Note: the PDK is modified. The flow below ran on ASAP7 with modified .lib files, in which the cells' delays, pin capacitances and power were randomly rescaled. The results are therefore not those of the original ASAP7. The other PDK files (.lef, .gds, wire RC) are unchanged.

## src/rtl/ascon_axis_tx.sv

```systemverilog
// ascon_axis_tx: output stage of the Ascon AXI4-Stream wrapper.
// Result words from the core (CT/PT blocks, 2-beat tag, digest words) are
// framed with tkeep/tlast/tuser and queued in a FIFO_DEPTH-entry FIFO that
// decouples the core from m_axis backpressure.
// Optional feature macro: ASCON_TX_PERF_CNT_EN adds saturating perf_beats /
// perf_stalls counters and their ports.
module ascon_axis_tx #(
  parameter int FIFO_DEPTH = 4,
  parameter int CNT_W      = 32
) (
  input  logic         clk,
  input  logic         rst_n,
  input  logic         blk_valid,
  output logic         blk_ready,
  input  logic [63:0]  blk_data,
  input  logic [3:0]   blk_nbytes,
  input  logic [3:0]   blk_type,
  input  logic         blk_last,
  input  logic         tag_valid,
  output logic         tag_ready,
  input  logic [127:0] tag_data,
  output logic         m_axis_tvalid,
  input  logic         m_axis_tready,
  output logic [63:0]  m_axis_tdata,
  output logic [7:0]   m_axis_tkeep,
  output logic         m_axis_tlast,
  output logic [3:0]   m_axis_tuser,
`ifdef ASCON_TX_PERF_CNT_EN
  output logic [CNT_W-1:0] perf_beats,
  output logic [CNT_W-1:0] perf_stalls,
`endif
  output logic         err_sticky
);

  localparam logic [3:0] TUSER_PT     = 4'd4;
  localparam logic [3:0] TUSER_CT     = 4'd5;
  localparam logic [3:0] TUSER_TAG    = 4'd6;
  localparam logic [3:0] TUSER_DIGEST = 4'd9;

  localparam int PTR_W  = $clog2(FIFO_DEPTH);
  localparam int FCNT_W = PTR_W + 1;

  // Elaboration-time sanity check of the configuration
  if ((FIFO_DEPTH < 2) || ((FIFO_DEPTH & (FIFO_DEPTH - 1)) != 0) || (CNT_W < 1)) begin : g_bad_cfg
    $error("ascon_axis_tx: FIFO_DEPTH must be a power of two >= 2 and CNT_W >= 1");
  end

  typedef enum logic [1:0] {S_DATA = 2'd0, S_TAG_WAIT = 2'd1, S_TAG1 = 2'd2} state_t;

  typedef struct packed {
    logic [63:0] data;
    logic [7:0]  keep;
    logic        last;
    logic [3:0]  user;
  } beat_t;

  state_t              state_q, state_d;
  logic [63:0]         tag_hi_q, tag_hi_d;
  logic                blk_ready_q, blk_ready_d;
  logic                tag_ready_q, tag_ready_d;
  logic                err_q, err_set_s;
  beat_t               mem_q [FIFO_DEPTH];
  logic [PTR_W-1:0]    wr_ptr_q, rd_ptr_q;
  logic [FCNT_W-1:0]   count_q, count_d;
  logic                push_s, pop_s, blk_fire_s, tag_fire_s, is_aead_s, len_ok_s;
  beat_t               push_beat_s;
  logic [8:0]          keep9_s;

  // Classify the incoming word/tag, pick the beat to push and the next state
  always_comb begin
    push_s      = 1'b0;
    push_beat_s = '0;
    state_d     = state_q;
    tag_hi_d    = tag_hi_q;
    err_set_s   = 1'b0;
    blk_fire_s  = blk_valid && blk_ready_q;
    tag_fire_s  = tag_valid && tag_ready_q;
    is_aead_s   = (blk_type == TUSER_CT) || (blk_type == TUSER_PT);
    len_ok_s    = (blk_nbytes != 4'd0) && (blk_nbytes <= 4'd8);
    keep9_s     = (9'd1 << blk_nbytes) - 9'd1;
    case (state_q)
      S_DATA: begin
        if (blk_fire_s) begin
          if (is_aead_s && len_ok_s) begin
            push_s      = 1'b1;
            push_beat_s = '{data: blk_data, keep: keep9_s[7:0], last: 1'b0, user: blk_type};
            state_d     = blk_last ? S_TAG_WAIT : S_DATA;
          end else if (is_aead_s && (blk_nbytes == 4'd0) && blk_last) begin
            // empty message: nothing to emit, go straight to the tag
            state_d = S_TAG_WAIT;
          end else if ((blk_type == TUSER_DIGEST) && len_ok_s) begin
            push_s      = 1'b1;
            push_beat_s = '{data: blk_data, keep: keep9_s[7:0], last: blk_last, user: blk_type};
          end else begin
            err_set_s = 1'b1;
          end
        end else begin
          state_d = S_DATA;
        end
      end
      S_TAG_WAIT: begin
        if (tag_fire_s) begin
          push_s      = 1'b1;
          push_beat_s = '{data: tag_data[63:0], keep: 8'hFF, last: 1'b0, user: TUSER_TAG};
          tag_hi_d    = tag_data[127:64];
          state_d     = S_TAG1;
        end else begin
          state_d = S_TAG_WAIT;
        end
      end
      S_TAG1: begin
        // space for this beat was reserved when the tag was accepted
        push_s      = 1'b1;
        push_beat_s = '{data: tag_hi_q, keep: 8'hFF, last: 1'b1, user: TUSER_TAG};
        state_d     = S_DATA;
      end
      default: begin
        state_d = S_DATA;
      end
    endcase
  end

  // Occupancy bookkeeping and the registered ready terms derived from it
  always_comb begin
    pop_s = (count_q != '0) && m_axis_tready;
    case ({push_s, pop_s})
      2'b10:   count_d = count_q + FCNT_W'(1);
      2'b01:   count_d = count_q - FCNT_W'(1);
      default: count_d = count_q;
    endcase
    blk_ready_d = (state_d == S_DATA) && (count_d < FCNT_W'(FIFO_DEPTH));
    tag_ready_d = (state_d == S_TAG_WAIT) && (count_d <= FCNT_W'(FIFO_DEPTH - 2));
  end

  // Framing FSM with registered ready outputs and the sticky error flag
  always_ff @(posedge clk or negedge rst_n) begin
    if (!rst_n) begin
      state_q     <= S_DATA;
      tag_hi_q    <= '0;
      blk_ready_q <= 1'b0;
      tag_ready_q <= 1'b0;
      err_q       <= 1'b0;
    end else begin
      state_q     <= state_d;
      tag_hi_q    <= tag_hi_d;
      blk_ready_q <= blk_ready_d;
      tag_ready_q <= tag_ready_d;
      err_q       <= err_q | err_set_s;
    end
  end

  // Output FIFO storage and pointers; head entry drives m_axis directly
  always_ff @(posedge clk or negedge rst_n) begin
    if (!rst_n) begin
      for (int i = 0; i < FIFO_DEPTH; i++) begin
        mem_q[i] <= '0;
      end
      wr_ptr_q <= '0;
      rd_ptr_q <= '0;
      count_q  <= '0;
    end else begin
      if (push_s) begin
        mem_q[wr_ptr_q] <= push_beat_s;
        wr_ptr_q        <= wr_ptr_q + PTR_W'(1);
      end
      if (pop_s) begin
        rd_ptr_q <= rd_ptr_q + PTR_W'(1);
      end
      count_q <= count_d;
    end
  end

  assign m_axis_tvalid = (count_q != '0);
  assign m_axis_tdata  = mem_q[rd_ptr_q].data;
  assign m_axis_tkeep  = mem_q[rd_ptr_q].keep;
  assign m_axis_tlast  = mem_q[rd_ptr_q].last;
  assign m_axis_tuser  = mem_q[rd_ptr_q].user;
  assign blk_ready     = blk_ready_q;
  assign tag_ready     = tag_ready_q;
  assign err_sticky    = err_q;

`ifdef ASCON_TX_PERF_CNT_EN
  logic [CNT_W-1:0] beats_q, stalls_q;

  // Saturating counters of delivered beats and backpressured cycles
  always_ff @(posedge clk or negedge rst_n) begin
    if (!rst_n) begin
      beats_q  <= '0;
      stalls_q <= '0;
    end else begin
      if (pop_s && (beats_q != '1)) begin
        beats_q <= beats_q + CNT_W'(1);
      end
      if (m_axis_tvalid && !m_axis_tready && (stalls_q != '1)) begin
        stalls_q <= stalls_q + CNT_W'(1);
      end
    end
  end

  assign perf_beats  = beats_q;
  assign perf_stalls = stalls_q;
`endif

endmodule

```

## config.mk

```make
export PLATFORM = asap7
export DESIGN_NAME = ascon_axis_tx
export DESIGN_NICKNAME = d
export VERILOG_FILES = /design/src/rtl/ascon_axis_tx.sv
export SDC_FILE = /design/constraint.sdc
export NUM_CORES = 1
export LEC_CHECK = 0
export ABC_CLOCK_PERIOD_IN_PS = 375
export BUFFER_PORTS_ARGS = -buffer_cell BUFx4_ASAP7_75t_R
export CORE_ASPECT_RATIO = 0.9
export CORE_MARGIN = 3
export CORE_UTILIZATION = 50
export CORNER = TC
export DETAILED_ROUTE_END_ITERATION = 10
export PLACE_DENSITY = 0.81
export SYNTH_ARGS = -nofsm -noshare
export SYNTH_HDL_FRONTEND = slang
export SYNTH_SLANG_ARGS = --single-unit
export TC_NLDM_LIB_FILES = /design/modified/asap7sc7p5t_AO_RVT_TT_nldm_211120.lib /design/modified/asap7sc7p5t_INVBUF_RVT_TT_nldm_220122.lib /design/modified/asap7sc7p5t_OA_RVT_TT_nldm_211120.lib /design/modified/asap7sc7p5t_SIMPLE_RVT_TT_nldm_211120.lib /design/modified/asap7sc7p5t_SEQ_RVT_TT_nldm_220123.lib
```

## constraint.sdc

```tcl
# times in ps, capacitances in fF
create_clock -name clk -period 375 [get_ports clk]
set_input_delay 37.5 -clock clk [delete_from_list [all_inputs] [get_ports clk]]
set_output_delay 37.5 -clock clk [all_outputs]
set_load 2 [all_outputs]
```

## asap7_excerpts/config.mk

```make
# Excerpt of asap7/config.mk
# The design's config.mk overrides what is set with ?=.
export DONT_USE_CELLS          = *x1p*_ASAP7* *xp*_ASAP7*
export DONT_USE_CELLS          += SDF* ICG*
export IO_PLACER_H             ?= M4
export IO_PLACER_V             ?= M5
export MIN_ROUTING_LAYER       ?= M2
export MIN_CLK_ROUTING_LAYER   ?= M4
export MAX_ROUTING_LAYER       ?= M7
```

## asap7_excerpts/tech.lef

```lef
# Excerpt of asap7/lef/asap7_tech_1x_201209.lef
LAYER M2
  TYPE ROUTING ;
  DIRECTION HORIZONTAL ;
  WIDTH 0.018 ;
  PITCH 0.045 0.036 ;
END M2
LAYER M3
  TYPE ROUTING ;
  DIRECTION VERTICAL ;
  PITCH 0.036 ;
  WIDTH 0.018 ;
END M3
LAYER M4
  TYPE ROUTING ;
  DIRECTION HORIZONTAL ;
  PITCH 0.048 ;
  WIDTH 0.024 ;
END M4
LAYER M5
  TYPE ROUTING ;
  DIRECTION VERTICAL ;
  PITCH 0.048 ;
  WIDTH 0.024 ;
END M5
LAYER M6
  TYPE ROUTING ;
  DIRECTION HORIZONTAL ;
  PITCH 0.064 ;
  WIDTH 0.032 ;
END M6
LAYER M7
  TYPE ROUTING ;
  DIRECTION VERTICAL ;
  PITCH 0.064 ;
  WIDTH 0.032 ;
  TYPE ROUTING ;
  DIRECTION VERTICAL ;
END M7
# Excerpt of asap7/lef/asap7sc7p5t_28_R_1x_220121a.lef
SITE asap7sc7p5t
  CLASS CORE ;
  SIZE 0.054 BY 0.270 ;
END asap7sc7p5t
```

## asap7_excerpts/setRC.tcl

```tcl
# Excerpt of asap7/setRC.tcl
# Resistance in kohm and capacitance in fF, per um of wire. Final timing uses extracted values instead.
set_layer_rc -layer M2 -resistance 4.62311E-02 -capacitance 1.84542E-01
set_layer_rc -layer M3 -resistance 3.63251E-02 -capacitance 1.53955E-01
set_layer_rc -layer M4 -resistance 2.03083E-02 -capacitance 1.89434E-01
set_layer_rc -layer M5 -resistance 1.93005E-02 -capacitance 1.71593E-01
set_layer_rc -layer M6 -resistance 1.18619E-02 -capacitance 1.76146E-01
set_layer_rc -layer M7 -resistance 1.25311E-02 -capacitance 1.47030E-01
set_wire_rc -signal -resistance 3.23151E-02 -capacitance 1.73323E-01
set_wire_rc -clock -resistance 5.13971E-02 -capacitance 1.44549E-01
```

## asap7_excerpts/modified/cells.lib

```liberty
/* modified .lib: these are not the original PDK's values */
/* An excerpt, not the whole library; the values are the modified ones that the flow read. It holds,
   for a selection of cell families, the type with the most instances after synthesis of the first
   run. It also covers part of the worst setup path after layout of the first run. Some of that
   path's arcs have their delay table, with only the index points near the path's slews and loads.
   Of an arc's conditions, only those that set its delay on the path are kept. The other tables are
   samples, cut to their first index points. All files have the units and conditions of the first.
   Everything else is left out. */
/* /design/modified/asap7sc7p5t_AO_RVT_TT_nldm_211120.lib (modified) */
library (asap7sc7p5t_AO_RVT_TT_nldm_211120) {
  delay_model : table_lookup;
  capacitive_load_unit (1,ff);
  leakage_power_unit : "1pW";
  time_unit : "1ps";
  voltage_unit : "1V";
  input_threshold_pct_fall : 50;
  input_threshold_pct_rise : 50;
  nom_voltage : 0.7;
  output_threshold_pct_fall : 50;
  output_threshold_pct_rise : 50;
  slew_lower_threshold_pct_fall : 10;
  slew_lower_threshold_pct_rise : 10;
  slew_upper_threshold_pct_fall : 90;
  slew_upper_threshold_pct_rise : 90;
  lu_table_template (delay_template_7x7_x1) {
    variable_1 : input_net_transition;
    variable_2 : total_output_net_capacitance;
  }
  cell (AO21x1_ASAP7_75t_R) {
    area : 0.08748;
    leakage_power () {
      value : 106.773;
    }
    pin (Y) {
      direction : output;
      function : "(A1 * A2) + (B)";
    }
    pin (A1) {
      direction : input;
      capacitance : 0.511543;
    }
    pin (A2) {
      direction : input;
      capacitance : 0.524418;
    }
    pin (B) {
      direction : input;
      capacitance : 0.525078;
    }
  }
  cell (AO222x2_ASAP7_75t_R) {
    area : 0.17496;
    pin (Y) {
      direction : output;
      function : "(A1 * A2) + (B1 * B2) + (C1 * C2)";
      timing () {
        related_pin : "A2";
        timing_sense : positive_unate;
        timing_type : combinational;
        when : "(A1 * B1 * !B2 * !C1 * !C2)";
        cell_rise (delay_template_7x7_x1) {
          index_1 ("80, 160, 320");
          index_2 ("1.44, 2.88, 5.76");
          values ( \
            "22.544, 24.7922, 28.5103", \
            "28.237, 30.6017, 34.4247", \
            "35.6126, 38.198, 42.2703" \
          );
        }
      }
    }
    pin (A1) {
      direction : input;
      capacitance : 0.504122;
    }
    pin (A2) {
      direction : input;
      capacitance : 0.473493;
    }
    pin (B1) {
      direction : input;
      capacitance : 0.500846;
    }
    pin (B2) {
      direction : input;
      capacitance : 0.459122;
    }
    pin (C1) {
      direction : input;
      capacitance : 0.542012;
    }
    pin (C2) {
      direction : input;
      capacitance : 0.502124;
    }
  }
}
/* /design/modified/asap7sc7p5t_INVBUF_RVT_TT_nldm_220122.lib (modified) */
library (asap7sc7p5t_INVBUF_RVT_TT_nldm_211120) {
  lu_table_template (delay_template_7x7_x1) {
    variable_1 : input_net_transition;
    variable_2 : total_output_net_capacitance;
  }
  cell (BUFx2_ASAP7_75t_R) {
    area : 0.0729;
    leakage_power () {
      value : 126.876;
    }
    pin (Y) {
      direction : output;
      function : "A";
      timing () {
        related_pin : "A";
        timing_sense : positive_unate;
        timing_type : combinational;
        cell_rise (delay_template_7x7_x1) {
          index_1 ("5, 10");
          index_2 ("1.44, 2.88, 5.76");
          values ( \
            "15.5966, 18.6502, 24.1528", \
            "17.2338, 20.2232, 25.8266" \
          );
        }
      }
    }
    pin (A) {
      direction : input;
      capacitance : 0.55565;
    }
  }
  cell (INVx1_ASAP7_75t_R) {
    area : 0.04374;
    leakage_power () {
      value : 28.6489;
    }
    pin (Y) {
      direction : output;
      function : "!A";
    }
    pin (A) {
      direction : input;
      capacitance : 0.719116;
    }
  }
  cell (INVx2_ASAP7_75t_R) {
    area : 0.05832;
    pin (Y) {
      direction : output;
      function : "!A";
      timing () {
        related_pin : "A";
        timing_sense : negative_unate;
        timing_type : combinational;
        cell_rise (delay_template_7x7_x1) {
          index_1 ("20, 40, 80, 160");
          index_2 ("1.44, 2.88, 5.76");
          values ( \
            "10.4065, 13.93, 19.5337", \
            "13.9768, 18.8785, 26.1425", \
            "18.8234, 25.608, 35.8143", \
            "25.4051, 34.7663, 49.1272" \
          );
        }
      }
    }
    pin (A) {
      direction : input;
      capacitance : 1.38366;
    }
  }
}
/* /design/modified/asap7sc7p5t_OA_RVT_TT_nldm_211120.lib (modified) */
library (asap7sc7p5t_OA_RVT_TT_nldm_211120) {
  lu_table_template (delay_template_7x7_x1) {
    variable_1 : input_net_transition;
    variable_2 : total_output_net_capacitance;
  }
  power_lut_template (power_template_7x7_x1) {
    variable_1 : input_transition_time;
    variable_2 : total_output_net_capacitance;
  }
  cell (OA21x2_ASAP7_75t_R) {
    area : 0.10206;
    leakage_power () {
      value : 177.822;
    }
    pin (Y) {
      direction : output;
      function : "(A1 * B) + (A2 * B)";
      timing () {
        related_pin : "A1";
        timing_sense : positive_unate;
        timing_type : combinational;
        cell_rise (delay_template_7x7_x1) {
          index_1 ("5, 10, 20");
          index_2 ("1.44, 2.88");
          values ( \
            "12.4106, 14.5805", \
            "13.3054, 15.4739", \
            "15.2532, 17.3887" \
          );
        }
      }
      internal_power () {
        related_pin : "B";
        when : "(!A1 * A2)";
        rise_power (power_template_7x7_x1) {
          index_1 ("5, 10");
          index_2 ("1.44, 2.88, 5.76");
          values ( \
            "0.228271, 0.239302, 0.250494", \
            "0.223404, 0.234103, 0.245581" \
          );
        }
      }
    }
    pin (A1) {
      direction : input;
      capacitance : 0.465935;
    }
    pin (A2) {
      direction : input;
      capacitance : 0.491308;
    }
    pin (B) {
      direction : input;
      capacitance : 0.481029;
    }
  }
}
/* /design/modified/asap7sc7p5t_SIMPLE_RVT_TT_nldm_211120.lib (modified) */
library (asap7sc7p5t_SIMPLE_RVT_TT_nldm_211120) {
  lu_table_template (delay_template_7x7_x1) {
    variable_1 : input_net_transition;
    variable_2 : total_output_net_capacitance;
  }
  power_lut_template (power_template_7x7_x1) {
    variable_1 : input_transition_time;
    variable_2 : total_output_net_capacitance;
  }
  cell (AND2x2_ASAP7_75t_R) {
    area : 0.08748;
    leakage_power () {
      value : 74.893;
    }
    pin (Y) {
      direction : output;
      function : "(A * B)";
    }
    pin (A) {
      direction : input;
      capacitance : 0.628324;
    }
    pin (B) {
      direction : input;
      capacitance : 0.684219;
    }
  }
  cell (AND4x2_ASAP7_75t_R) {
    area : 0.11664;
    pin (Y) {
      direction : output;
      function : "(A * B * C * D)";
      timing () {
        related_pin : "D";
        timing_sense : positive_unate;
        timing_type : combinational;
        cell_rise (delay_template_7x7_x1) {
          index_1 ("20, 40");
          index_2 ("2.88, 5.76, 11.52");
          values ( \
            "33.1996, 39.1054, 49.1343", \
            "35.3158, 41.2184, 51.244" \
          );
        }
      }
    }
    pin (A) {
      direction : input;
      capacitance : 0.772333;
    }
    pin (B) {
      direction : input;
      capacitance : 0.716502;
    }
    pin (C) {
      direction : input;
      capacitance : 0.713288;
    }
    pin (D) {
      direction : input;
      capacitance : 0.735561;
    }
  }
  cell (FAx1_ASAP7_75t_R) {
    area : 0.20412;
    leakage_power () {
      value : 224.92;
    }
    pin (CON) {
      direction : output;
      function : "(!A * !B) + (!A * !CI) + (!B * !CI)";
      timing () {
        related_pin : "A";
        timing_sense : negative_unate;
        timing_type : combinational;
        cell_rise (delay_template_7x7_x1) {
          index_1 ("5, 10, 20");
          index_2 ("0.72, 1.44");
          values ( \
            "15.3491, 19.8518", \
            "16.6277, 21.1733", \
            "18.9154, 23.4553" \
          );
        }
      }
    }
    pin (SN) {
      direction : output;
      function : "(A * B * !CI) + (A * !B * CI) + (!A * B * CI) + (!A * !B * !CI)";
    }
    pin (A) {
      direction : input;
      capacitance : 1.55292;
    }
    pin (B) {
      direction : input;
      capacitance : 1.6972;
    }
    pin (CI) {
      direction : input;
      capacitance : 1.27029;
    }
  }
  cell (NAND2x1_ASAP7_75t_R) {
    area : 0.08748;
    leakage_power () {
      value : 77.5502;
    }
    pin (Y) {
      direction : output;
      function : "(!A) + (!B)";
      timing () {
        related_pin : "A";
        timing_sense : negative_unate;
        timing_type : combinational;
        cell_rise (delay_template_7x7_x1) {
          index_1 ("5, 10, 20");
          index_2 ("0.72, 1.44, 2.88");
          values ( \
            "6.4338, 8.27161, 11.8561", \
            "7.49735, 9.39548, 12.968", \
            "9.76543, 11.6278, 15.2446" \
          );
        }
      }
      internal_power () {
        related_pin : "B";
        rise_power (power_template_7x7_x1) {
          index_1 ("5, 10, 20");
          index_2 ("0.72, 1.44");
          values ( \
            "0.160933, 0.167335", \
            "0.154602, 0.159617", \
            "0.148338, 0.152155" \
          );
        }
      }
    }
    pin (A) {
      direction : input;
      capacitance : 1.11891;
    }
    pin (B) {
      direction : input;
      capacitance : 1.11907;
    }
  }
  cell (NOR2x1_ASAP7_75t_R) {
    area : 0.08748;
    leakage_power () {
      value : 70.574;
    }
    pin (Y) {
      direction : output;
      function : "(!A * !B)";
      timing () {
        related_pin : "A";
        timing_sense : negative_unate;
        timing_type : combinational;
        cell_rise (delay_template_7x7_x1) {
          index_1 ("5, 10, 20");
          index_2 ("0.72, 1.44");
          values ( \
            "6.36236, 8.28569", \
            "7.39311, 9.33163", \
            "9.02966, 11.1867" \
          );
        }
      }
    }
    pin (A) {
      direction : input;
      capacitance : 1.11151;
    }
    pin (B) {
      direction : input;
      capacitance : 1.12907;
    }
  }
  cell (OR3x1_ASAP7_75t_R) {
    area : 0.08748;
    leakage_power () {
      value : 91.8714;
    }
    pin (Y) {
      direction : output;
      function : "(A) + (B) + (C)";
      timing () {
        related_pin : "A";
        timing_sense : positive_unate;
        timing_type : combinational;
        cell_rise (delay_template_7x7_x1) {
          index_1 ("5, 10, 20");
          index_2 ("0.72, 1.44, 2.88");
          values ( \
            "11.309, 13.9102, 18.8536", \
            "12.7333, 15.3297, 20.2808", \
            "15.1771, 17.7797, 22.7363" \
          );
        }
      }
    }
    pin (A) {
      direction : input;
      capacitance : 0.532358;
    }
    pin (B) {
      direction : input;
      capacitance : 0.497756;
    }
    pin (C) {
      direction : input;
      capacitance : 0.498013;
    }
  }
  cell (TIEHIx1_ASAP7_75t_R) {
    area : 0.04374;
    leakage_power () {
      value : 0.68393;
    }
    pin (H) {
      direction : output;
      function : "1";
    }
  }
  cell (XOR2x2_ASAP7_75t_R) {
    area : 0.16038;
    leakage_power () {
      value : 126.826;
    }
    pin (Y) {
      direction : output;
      function : "(A * !B) + (!A * B)";
      timing () {
        related_pin : "A";
        timing_sense : positive_unate;
        timing_type : combinational;
        when : "!B";
        cell_rise (delay_template_7x7_x1) {
          index_1 ("5, 10, 20");
          index_2 ("1.44, 2.88, 5.76");
          values ( \
            "16.1261, 18.861, 23.5482", \
            "16.9706, 19.7037, 24.3908", \
            "18.5365, 21.2568, 25.9276" \
          );
        }
      }
    }
    pin (A) {
      direction : input;
      capacitance : 1.05896;
    }
    pin (B) {
      direction : input;
      capacitance : 1.11784;
    }
  }
}
/* /design/modified/asap7sc7p5t_SEQ_RVT_TT_nldm_220123.lib (modified) */
library (asap7sc7p5t_SEQ_RVT_TT_nldm_220123) {
  lu_table_template (delay_template_7x7) {
    variable_1 : input_net_transition;
    variable_2 : total_output_net_capacitance;
  }
  power_lut_template (passive_power_template_7x1) {
    variable_1 : input_transition_time;
  }
  cell (DFFASRHQNx1_ASAP7_75t_R) {
    area : 0.37908;
    leakage_power () {
      value : 201.988;
    }
    pin (QN) {
      direction : output;
      function : "IQN";
      timing () {
        related_pin : "CLK";
        timing_sense : non_unate;
        timing_type : rising_edge;
        cell_fall (delay_template_7x7) {
          index_1 ("10, 20, 40, 80");
          index_2 ("2.88, 5.76, 11.52");
          values ( \
            "61.3614, 73.3133, 92.5547", \
            "64.3525, 76.3066, 95.5495", \
            "69.3968, 81.3544, 100.611", \
            "76.7133, 88.6742, 107.934" \
          );
        }
      }
    }
    pin (CLK) {
      direction : input;
      capacitance : 0.407351;
      internal_power () {
        when : "(!D * !RESETN * !SETN * !QN)";
        rise_power (passive_power_template_7x1) {
          index_1 ("5, 10, 20");
          values ( \
            "0.232302, 0.229774, 0.225528" \
          );
        }
      }
    }
    pin (D) {
      direction : input;
      capacitance : 0.494278;
    }
    pin (RESETN) {
      direction : input;
      capacitance : 0.651015;
    }
    pin (SETN) {
      direction : input;
      capacitance : 0.949916;
    }
    ff (IQN,IQNN) {
      clear : "!SETN";
      clocked_on : "CLK";
      next_state : "!D";
      preset : "!RESETN";
    }
  }
}
```

# results with the modified .lib
Use of the excerpt's cells after synthesis of the first run
{"cell_type": "DFFASRHQNx1", "count": 384, "total_area_um2": 145.567}
{"cell_type": "NAND2x1", "count": 379, "total_area_um2": 33.155}
{"cell_type": "OA21x2", "count": 295, "total_area_um2": 30.108}
{"cell_type": "INVx1", "count": 235, "total_area_um2": 10.279}
{"cell_type": "AO21x1", "count": 230, "total_area_um2": 20.120}
{"cell_type": "NOR2x1", "count": 144, "total_area_um2": 12.597}
{"cell_type": "BUFx2", "count": 135, "total_area_um2": 9.842}
{"cell_type": "AO222x2", "count": 64, "total_area_um2": 11.197}
{"cell_type": "AND2x2", "count": 12, "total_area_um2": 1.050}
{"cell_type": "OR3x1", "count": 6, "total_area_um2": 0.525}
{"cell_type": "XOR2x2", "count": 3, "total_area_um2": 0.481}
{"cell_type": "INVx2", "count": 3, "total_area_um2": 0.175}
{"cell_type": "AND4x2", "count": 2, "total_area_um2": 0.233}
{"cell_type": "FAx1", "count": 1, "total_area_um2": 0.204}
{"cell_type": "TIEHIx1", "count": 1, "total_area_um2": 0.044}
{"cell_type": "other types (18)", "count": 151, "total_area_um2": 17.481}
{"cell_type": "all cells", "count": 2045, "total_area_um2": 293.058}

Worst setup path after layout of the first run, arc by arc
Loads are pin plus wire capacitance. Wire resistance can move a delay away from a plain table lookup.
{"block": "layout_launch", "path_type": "register -> register", "launch_clock_arrival_ps": 87.4}
{"cell_type": "DFFASRHQNx1", "pins": "CLK to QN", "edge_in_out": "rise to fall", "input_wire_delay_ps": 0.0, "input_slew_ps": 20.0, "fanout": 5, "load_fF": 4.46, "cell_delay_ps": 70.8, "out_arrival_ps": 158.2}
{"cell_type": "INVx2", "pins": "A to Y", "edge_in_out": "fall to rise", "input_wire_delay_ps": 0.2, "input_slew_ps": 45.0, "fanout": 3, "load_fF": 2.64, "cell_delay_ps": 18.8, "out_arrival_ps": 177.2}
{"cell_type": "AND4x2", "pins": "D to Y", "edge_in_out": "rise to rise", "input_wire_delay_ps": 0.2, "input_slew_ps": 21.8, "fanout": 4, "load_fF": 4.33, "cell_delay_ps": 36.2, "out_arrival_ps": 213.5}
{"cell_type": "BUFx10", "pins": "A to Y", "edge_in_out": "rise to rise", "input_wire_delay_ps": 0.5, "input_slew_ps": 23.8, "fanout": 37, "load_fF": 32.37, "cell_delay_ps": 28.8, "out_arrival_ps": 242.7}
{"cell_type": "BUFx24", "pins": "A to Y", "edge_in_out": "rise to rise", "input_wire_delay_ps": 14.0, "input_slew_ps": 55.7, "fanout": 91, "load_fF": 78.65, "cell_delay_ps": 36.6, "out_arrival_ps": 293.4}
{"cell_type": "AO222x2", "pins": "A2 to Y", "edge_in_out": "rise to rise", "input_wire_delay_ps": 72.8, "input_slew_ps": 230.7, "fanout": 1, "load_fF": 1.18, "cell_delay_ps": 31.0, "out_arrival_ps": 397.2}
{"cell_type": "BUFx2", "pins": "A to Y", "edge_in_out": "rise to rise", "input_wire_delay_ps": 0.2, "input_slew_ps": 9.1, "fanout": 4, "load_fF": 2.70, "cell_delay_ps": 19.3, "out_arrival_ps": 416.8}
{"cell_type": "OA21x2", "pins": "A1 to Y", "edge_in_out": "rise to rise", "input_wire_delay_ps": 0.6, "input_slew_ps": 15.1, "fanout": 1, "load_fF": 0.55, "cell_delay_ps": 12.9, "out_arrival_ps": 430.3}
{"block": "layout_path_end", "t_arrival_ps": 430.3, "t_required_ps": 436.6, "path_slack_ps": 6.3}

# results with the modified .lib
==> reports/results.tsv, run 1 <==
stage	metric	value	unit
power_and_ir_drop	p_int	4.42	mW
critical_path	reg2reg_slack	6	ps
routing	first_pass_iters	4	
yosys	postSynth.asyncResetShare	100	%
die	io_pins	287	
power_and_ir_drop	clockPowerShare	13.2	%
clocking	cts_tree	built	
yosys	yosys_warnings	1	
power_and_ir_drop	p_sw_share	34.4	%
finish	synthToLayoutAreaGrowth	26.9	%
placed_design	io_buffers	286	
timing	min_period	369	ps
yosys	synth.avg_cell_area	0.143	sq um
yosys	synthCells	2045	
routing	num_vias	22351	
timing	hold_viol	8	
finish	drive_gt1_share	39.5	%
power_and_ir_drop	peakVddDrop	5.83	mV
global_routing	grt_pass1_wl	11.4	mm
status	violations	negative hold slack	
timing	timing.setup.tns	0	ps
critical_path	required	437	ps
routing	route.detailed.drc	0	
yosys	synth_most_common_cell	DFFASRHQNx1	
global_routing	grt_max_degree	128	
yosys	synth_top_area_cell	DFFASRHQNx1	
global_routing	grt_overflow	0	
status	status	finished with violations	
timing	finClkSkew	12.9	ps
clocking	clk_latency	88	ps
die	start_util	50.7	%
timing	rsz0062_at_grt	no	
critical_path	worstPathMaxFanout	91	
clocking	cts.sinks	384	
routing	wirelength	7.36	mm
die	die_x	31.5	microns
finish	antenna_cells	0	
clocking	cts_buffer_depth	3	
finish	nFillCells	2675	
timing	slew_headroom	21.4	%
yosys	seq_area_frac_synth	49.7	%
routing	routedWlPerCell	2.32	microns
routing	routed_via_density	7.04	
routing	ant_nets	0	
yosys	synth_area	293	sq um
die	core_area	578	sq um
routing	drt_iter0_drc	506	
yosys	synth_cell_types	33	
yosys	yosys-top-cells-area	DFFASRHQNx1 (50%), NAND2x1 (11%), OA21x2 (10%), AO21x1 (6.9%), NOR2x1 (4.3%)	
critical_path	crit_type	reg2reg	
finish	utilization	64.3	%
run	drv_cap	0	
power_and_ir_drop	power_density	18100	nW/um^2
timing	whs	-4.83	ps
critical_path	setup.worst_path.end_class	register	
power_and_ir_drop	power.share.sequential	35.1	%
clocking	cts-root-buf	BUFx8	
timing	tightest_slew	251	ps
timing	max_freq	2710	MHz
global_routing	grtUsageTotal	9.44	%
die	rows	84	
critical_path	startpoint_type	register	
yosys	yosysTopAreaCellShare	49.7	%
timing	setup_viol	0	
placed_design	hpwl	4.84	mm
placed_design	dp.cells	2804	
power_and_ir_drop	switching_power	2.32	mW
yosys	yosys_register_bits	384	
timing	finalCritPeriodShare	98.3	%
power_and_ir_drop	cellLeakagePower	233	nW
yosys	ys_top_cells_by_count	DFFASRHQNx1 (384), NAND2x1 (379), OA21x2 (295)	
placed_design	place_area	338	sq um
finish	finalNonFillerCells	3176	
finish	finalNetCount	3158	
finish	final_area	372	sq um
clocking	path_clk_slew	20	ps
timing	finalMaxSlewViolations	0	
clocking	numCtsBuffers	20	
global_routing	grt_pass1_vias	20599	
clocking	cts_max_level	1	
yosys	yosys_most_used_dff	DFFASRHQNx1	
power_and_ir_drop	comb_power_share	51.7	%
placed_design	place_congestion	0.557	
critical_path	worstPathArrival	430	ps
min_path	worstHoldPathType	in2async	
die	dieArea	913	sq um
die	die_y	29.0	microns
[path summary, 6_finish.rpt]
kind	from	end	depth (start not counted)
max	state_q[0]$_DFF_PN0_	mem_q[37]$_DFFE_PN0P_	7
min	rst_n	mem_q[288]$_DFFE_PN0P_	3
max reg2reg	state_q[0]$_DFF_PN0_	mem_q[37]$_DFFE_PN0P_	7
min reg2reg	err_sticky$_DFF_PN0_	err_sticky$_DFF_PN0_	1
max in group asynchronous	rst_n	mem_q[61]$_DFFE_PN0P_	3
min in group clk	blk_type[0]	mem_q[154]$_DFFE_PN0P_	4
[cells in the final DEF, fill, tap and decap left out, drive strengths merged]
master and instances:
NAND2 379, INV 242, AND3 5, OA21 295, AO211 3, AO21 230, AND4 5, AND2 12
NAND3 3, FA 1, BUF 695, OA211 81, TIEHI 384, AO32 6, NOR2 144, XOR2 3
OAI21 6, AO221 1, AO222 64, OR3 7, AOI21 3, XNOR2 3, OR4 4, DFFASRHQN 384
OR2 5
[per-layer routing]
layer / GRT usage (%) / wire [microns]
M7: 0 / 0
M6: 0 / 0
M5: 2.03 / 301
M4: 3.41 / 1020
M3: 19.1 / 3530
M2: 21.5 / 2500
[area by class of cell]
class                           instances  area, sq um  area share [%]
Sequential cell                       384          146            39.1
Tap cell                              211         6.15            1.65
Multi-Input combinational cell       1260          124            33.5
Clock buffer                           32         8.65            2.32
Inverter                              238         10.5            2.81
Timing Repair Buffer                  663         59.6            16.0
Clock inverter                          4        0.262          0.0706
Tie cell                              384         16.8            4.52
[what timing repair did]
| item | CTS | global route |
|---|---|---|
| setup buffers | 0 | 2 |
| hold buffers | 333 | 0 |
| endpoints found under the hold margin | 418 | 0 |
| endpoints found under the setup margin | 0 | 29 |
[state kept, by name, summed over array words and instances (netlist names)]
| signal | flops |
|---|---|
| mem_q | 308 |
| tag_hi_q | 64 |
| count_q | 3 |
| rd_ptr_q | 2 |
| state_q | 2 |
| wr_ptr_q | 2 |
| blk_ready | 1 |
| err_sticky | 1 |
| tag_ready | 1 |
[cells by family (layout without fill, tap and decap cells)]
kind of cell / after synthesis / count (layout) / share of synthesized area, %
AOI/OAI and AO/OA: 689 / 689 / 25.1
xor gates and xnor gates: 6 / 6 / 0.338
adders and majority gates: 1 / 1 / 0.0697
buffers and inverters: 400 / 937 / 7.86
DFF: 384 / 384 / 49.7
other: 1 / 384 / 0.0149
and+or+nand+nor: 564 / 564 / 17.0
[power by group through the flow]
stage,sequential (mW),combinational [mW],clock [mW]
floorplan,2.32,2.57,0
global placement,2.38,3.25,0
detailed placement,2.39,3.29,0
CTS,2.37,3.47,0.900
global route,2.40,3.65,0.932
finish,2.37,3.48,0.893
[critical path, cell delays in order, from the launching register on]
cell and delay (ps):
DFFASRHQNx1 71, INVx2 19, AND4x2 36, BUFx10 29, BUFx24 37, AO222x2 31, BUFx2 19, OA21x2 13
[stage by stage]
stage                     worst slack, ps  power, mW
final                                6.28       6.74
after global routing                 14.9       6.99
after CTS                            10.3       6.74
after detailed placement             47.4       5.68
after global placement               53.6       5.63
after floorplan                      64.1       4.90
No activity file was read; power rests on OpenSTA's default activity.
==> run 2, diff against run 1 <==
- CORE_MARGIN: 3 -> not set
- SKIP_CTS_REPAIR_TIMING: not set -> 1
# results with the modified .lib
==> run 2 against run 1 <==
Effect of this change: critical endpoint is now m_axis_tdata[0]; count of clock-buffer cells in the layout fell by 1; via count fell by 1.6%; the flow still finishes with violations (negative hold slack); register-to-register slack improved by 48 ps; critical path depth fell by 2; largest power group unchanged.
==> reports/results.tsv, run 2 (synthesis results as in run 1) <==
stage	metric	value	unit	change
status	status	finished with violations		unchanged
status	violations	negative hold slack		unchanged
clocking	path_clk_slew	20	ps	about the same
die	io_pins	287		unchanged
finish	top_register	mem_q		unchanged
finish	synthToLayoutAreaGrowth	26.7	%	was 26.9%
critical_path	worstPathMaxFanout	31		was 91
finish	antenna_cells	0		unchanged
placed_design	place_area	339	sq um	was 338 sq um
timing	setup_viol	0		unchanged
critical_path	crit_start	rd_ptr_q[1]$_DFFE_PN0P_		was state_q[0]$_DFF_PN0_
global_routing	grt_max_degree	94		was 128
power_and_ir_drop	power.total	6.68	mW	was 6.74 mW
timing	finalCritPeriodShare	93.8	%	was 98.3%
placed_design	io_buffers	286		unchanged
finish	finalNetCount	3150		was 3,158
routing	num_vias	21990		was 22,351
finish	seq_area	146	sq um	unchanged
clocking	numCtsBuffers	21		was 20
finish	largest_reg_flops	308		unchanged
timing	tightest_slew	254	ps	was 251 ps
timing	hold_viol	1		was 8
timing	worst_slack	23.4	ps	was 6.28 ps
placed_design	hpwl	4.22	mm	was 4.84 mm
routing	drt_iter0_drc	663		was 506
critical_path	setup.worst_path.end	m_axis_tdata[0]		was mem_q[37]$_DFFE_PN0P_
timing	timing.setup.tns	0	ps	unchanged
clocking	cts_tree	built		unchanged
power_and_ir_drop	peakVddDrop	5.38	mV	was 5.83 mV
clocking	cts_max_level	1		unchanged
power_and_ir_drop	power_density	18000	nW/um^2	was 18,100 nW/um^2
die	die_x	27.5	microns	was 31.5 microns
timing	finalMaxSlewViolations	0		unchanged
global_routing	grt_overflow	0		unchanged
critical_path	r2r_cells	6		was 7
finish	final_area	371	sq um	was 372 sq um
clocking	cts_buffer_depth	3		unchanged
finish	layout_common_cells	DFFASRHQNx1 (384), TIEHIx1 (384), NAND2x1 (379)		unchanged
placed_design	pre_cts_ws	72.3	ps	was 47.4 ps
timing	finClkSkew	8.49	ps	was 12.9 ps
critical_path	setup.worst_path.end_class	output port		was register
die	rows	84		unchanged
global_routing	grt_pass1_vias	18804		was 20,599
timing	whs	-0.0493	ps	was -4.83 ps
min_path	worstHoldPathType	in2reg		was in2async
placed_design	place_congestion	0.563		was 0.557
critical_path	r2r-start	state_q[0]$_DFF_PN0_		unchanged
timing	slew_headroom	20.6	%	was 21.4%
critical_path	r2r_end	mem_q[268]$_DFFE_PN0P_		was mem_q[37]$_DFFE_PN0P_
timing	max_freq	2840	MHz	was 2710 MHz
min_path	worstHoldStart	tag_data[107]		
critical_path	reg2reg_slack	54	ps	was 6 ps
die	dieArea	687	sq um	was 913 sq um
die	start_util	50.7	%	unchanged
global_routing	grtUsageTotal	10.6	%	was 9.44%
routing	routedWlPerCell	2.07	microns	was 2.32 microns
finish	reg_top3	mem_q x308, tag_hi_q x64, count_q x3		unchanged
timing	rsz0062_at_grt	no		unchanged
routing	wirelength	6.57	mm	was 7.36 mm
die	core_area	578	sq um	unchanged
routing	ant_nets	0		unchanged
timing	min_period	352	ps	was 369 ps
run	drv_cap	0		unchanged
clocking	cts-root-buf	BUFx8		unchanged
die	die_y	25.0	microns	was 29.0 microns
clocking	clk_latency	83	ps	was 88 ps
power_and_ir_drop	cellLeakagePower	232	nW	was 233 nW
critical_path	crit_type	reg2out		was reg2reg
clocking	cts.sinks	384		unchanged
finish	drive_gt1_share	39.4	%	was 39.5%
critical_path	worstPathArrival	314	ps	was 430 ps
finish	multiInputGateArea	124	sq um	unchanged
routing	first_pass_iters	4		unchanged
routing	routed_via_density	6.94		was 7.04
finish	nFillCells	2698		was 2,675
routing	route.detailed.drc	0		unchanged
critical_path	startpoint_type	register		unchanged
global_routing	grt_pass1_wl	9.70	mm	was 11.4 mm
critical_path	required	338	ps	was 437 ps
-- run 2: cell count changes in the layout (fill, tap and decap cells not counted), sizes merged --
cell and change:
CKINVDC +1, BUF -10, INV +1
-- run 2: stage by stage --
| stage | std cells | util [%] |
|---|---|---|
| finish | 3168 | 64.2 |
| CTS | 2850 | 60.2 |
| global placement | 2813 | 58.6 |
| detailed placement | 2813 | 58.6 |
| floorplan | 2428 | - |
| global route | 3168 | 64.2 |
-- run 2: worst max-delay path, stage by stage, from the launching register on --
cell and delay, ps:
DFFASRHQNx1 57, INVx2 39, BUFx3 52, OA211x2 30, AO21x1 13, BUFx4 25
-- run 2: where the power goes --
part / switching, mW / total (mW) / internal [mW] / leakage, nW
clock: 0.402 / 0.886 / 0.485 / 12.3
combinational: 1.37 / 3.43 / 2.06 / 169
sequential: 0.520 / 2.36 / 1.84 / 50.7
total: 2.29 / 6.68 / 4.39 / 232
-- run 2: final cells by class --
cell class	count	share of cell area (%)
Tap cell	211	1.66
Clock buffer	31	2.23
Clock inverter	6	0.200
Multi-Input combinational cell	1260	33.5
Inverter	238	2.82
Timing Repair Buffer	654	15.8
Tie cell	384	4.53
Sequential cell	384	39.2
-- run 2: metal layers --
layer | global-route usage, % | up-vias | routed length, microns
M3 | 21.5 | 1563 | 3310
M7 | 0 | - | 0
M4 | 3.15 | 233 | 815
M6 | 0 | 0 | 0
M5 | 2.28 | 0 | 250
M1 | - | 8164 | -
M2 | 25.1 | 12030 | 2200
-- run 2: worst min path at each step --
stage | endpoint | slack, ps | cells after the start
finish | tag_hi_q[43]$_DFFE_PN0P_ | -0.05 | 4
global route | tag_hi_q[32]$_DFFE_PN0P_ | -0.6 | 4
CTS | tag_hi_q[2]$_DFFE_PN0P_ | -33 | 2
detailed placement | mem_q[2]$_DFFE_PN0P_ | 47 | 1
global placement | mem_q[2]$_DFFE_PN0P_ | 47 | 1
floorplan | blk_ready$_DFF_PN0_ | 19 | 0
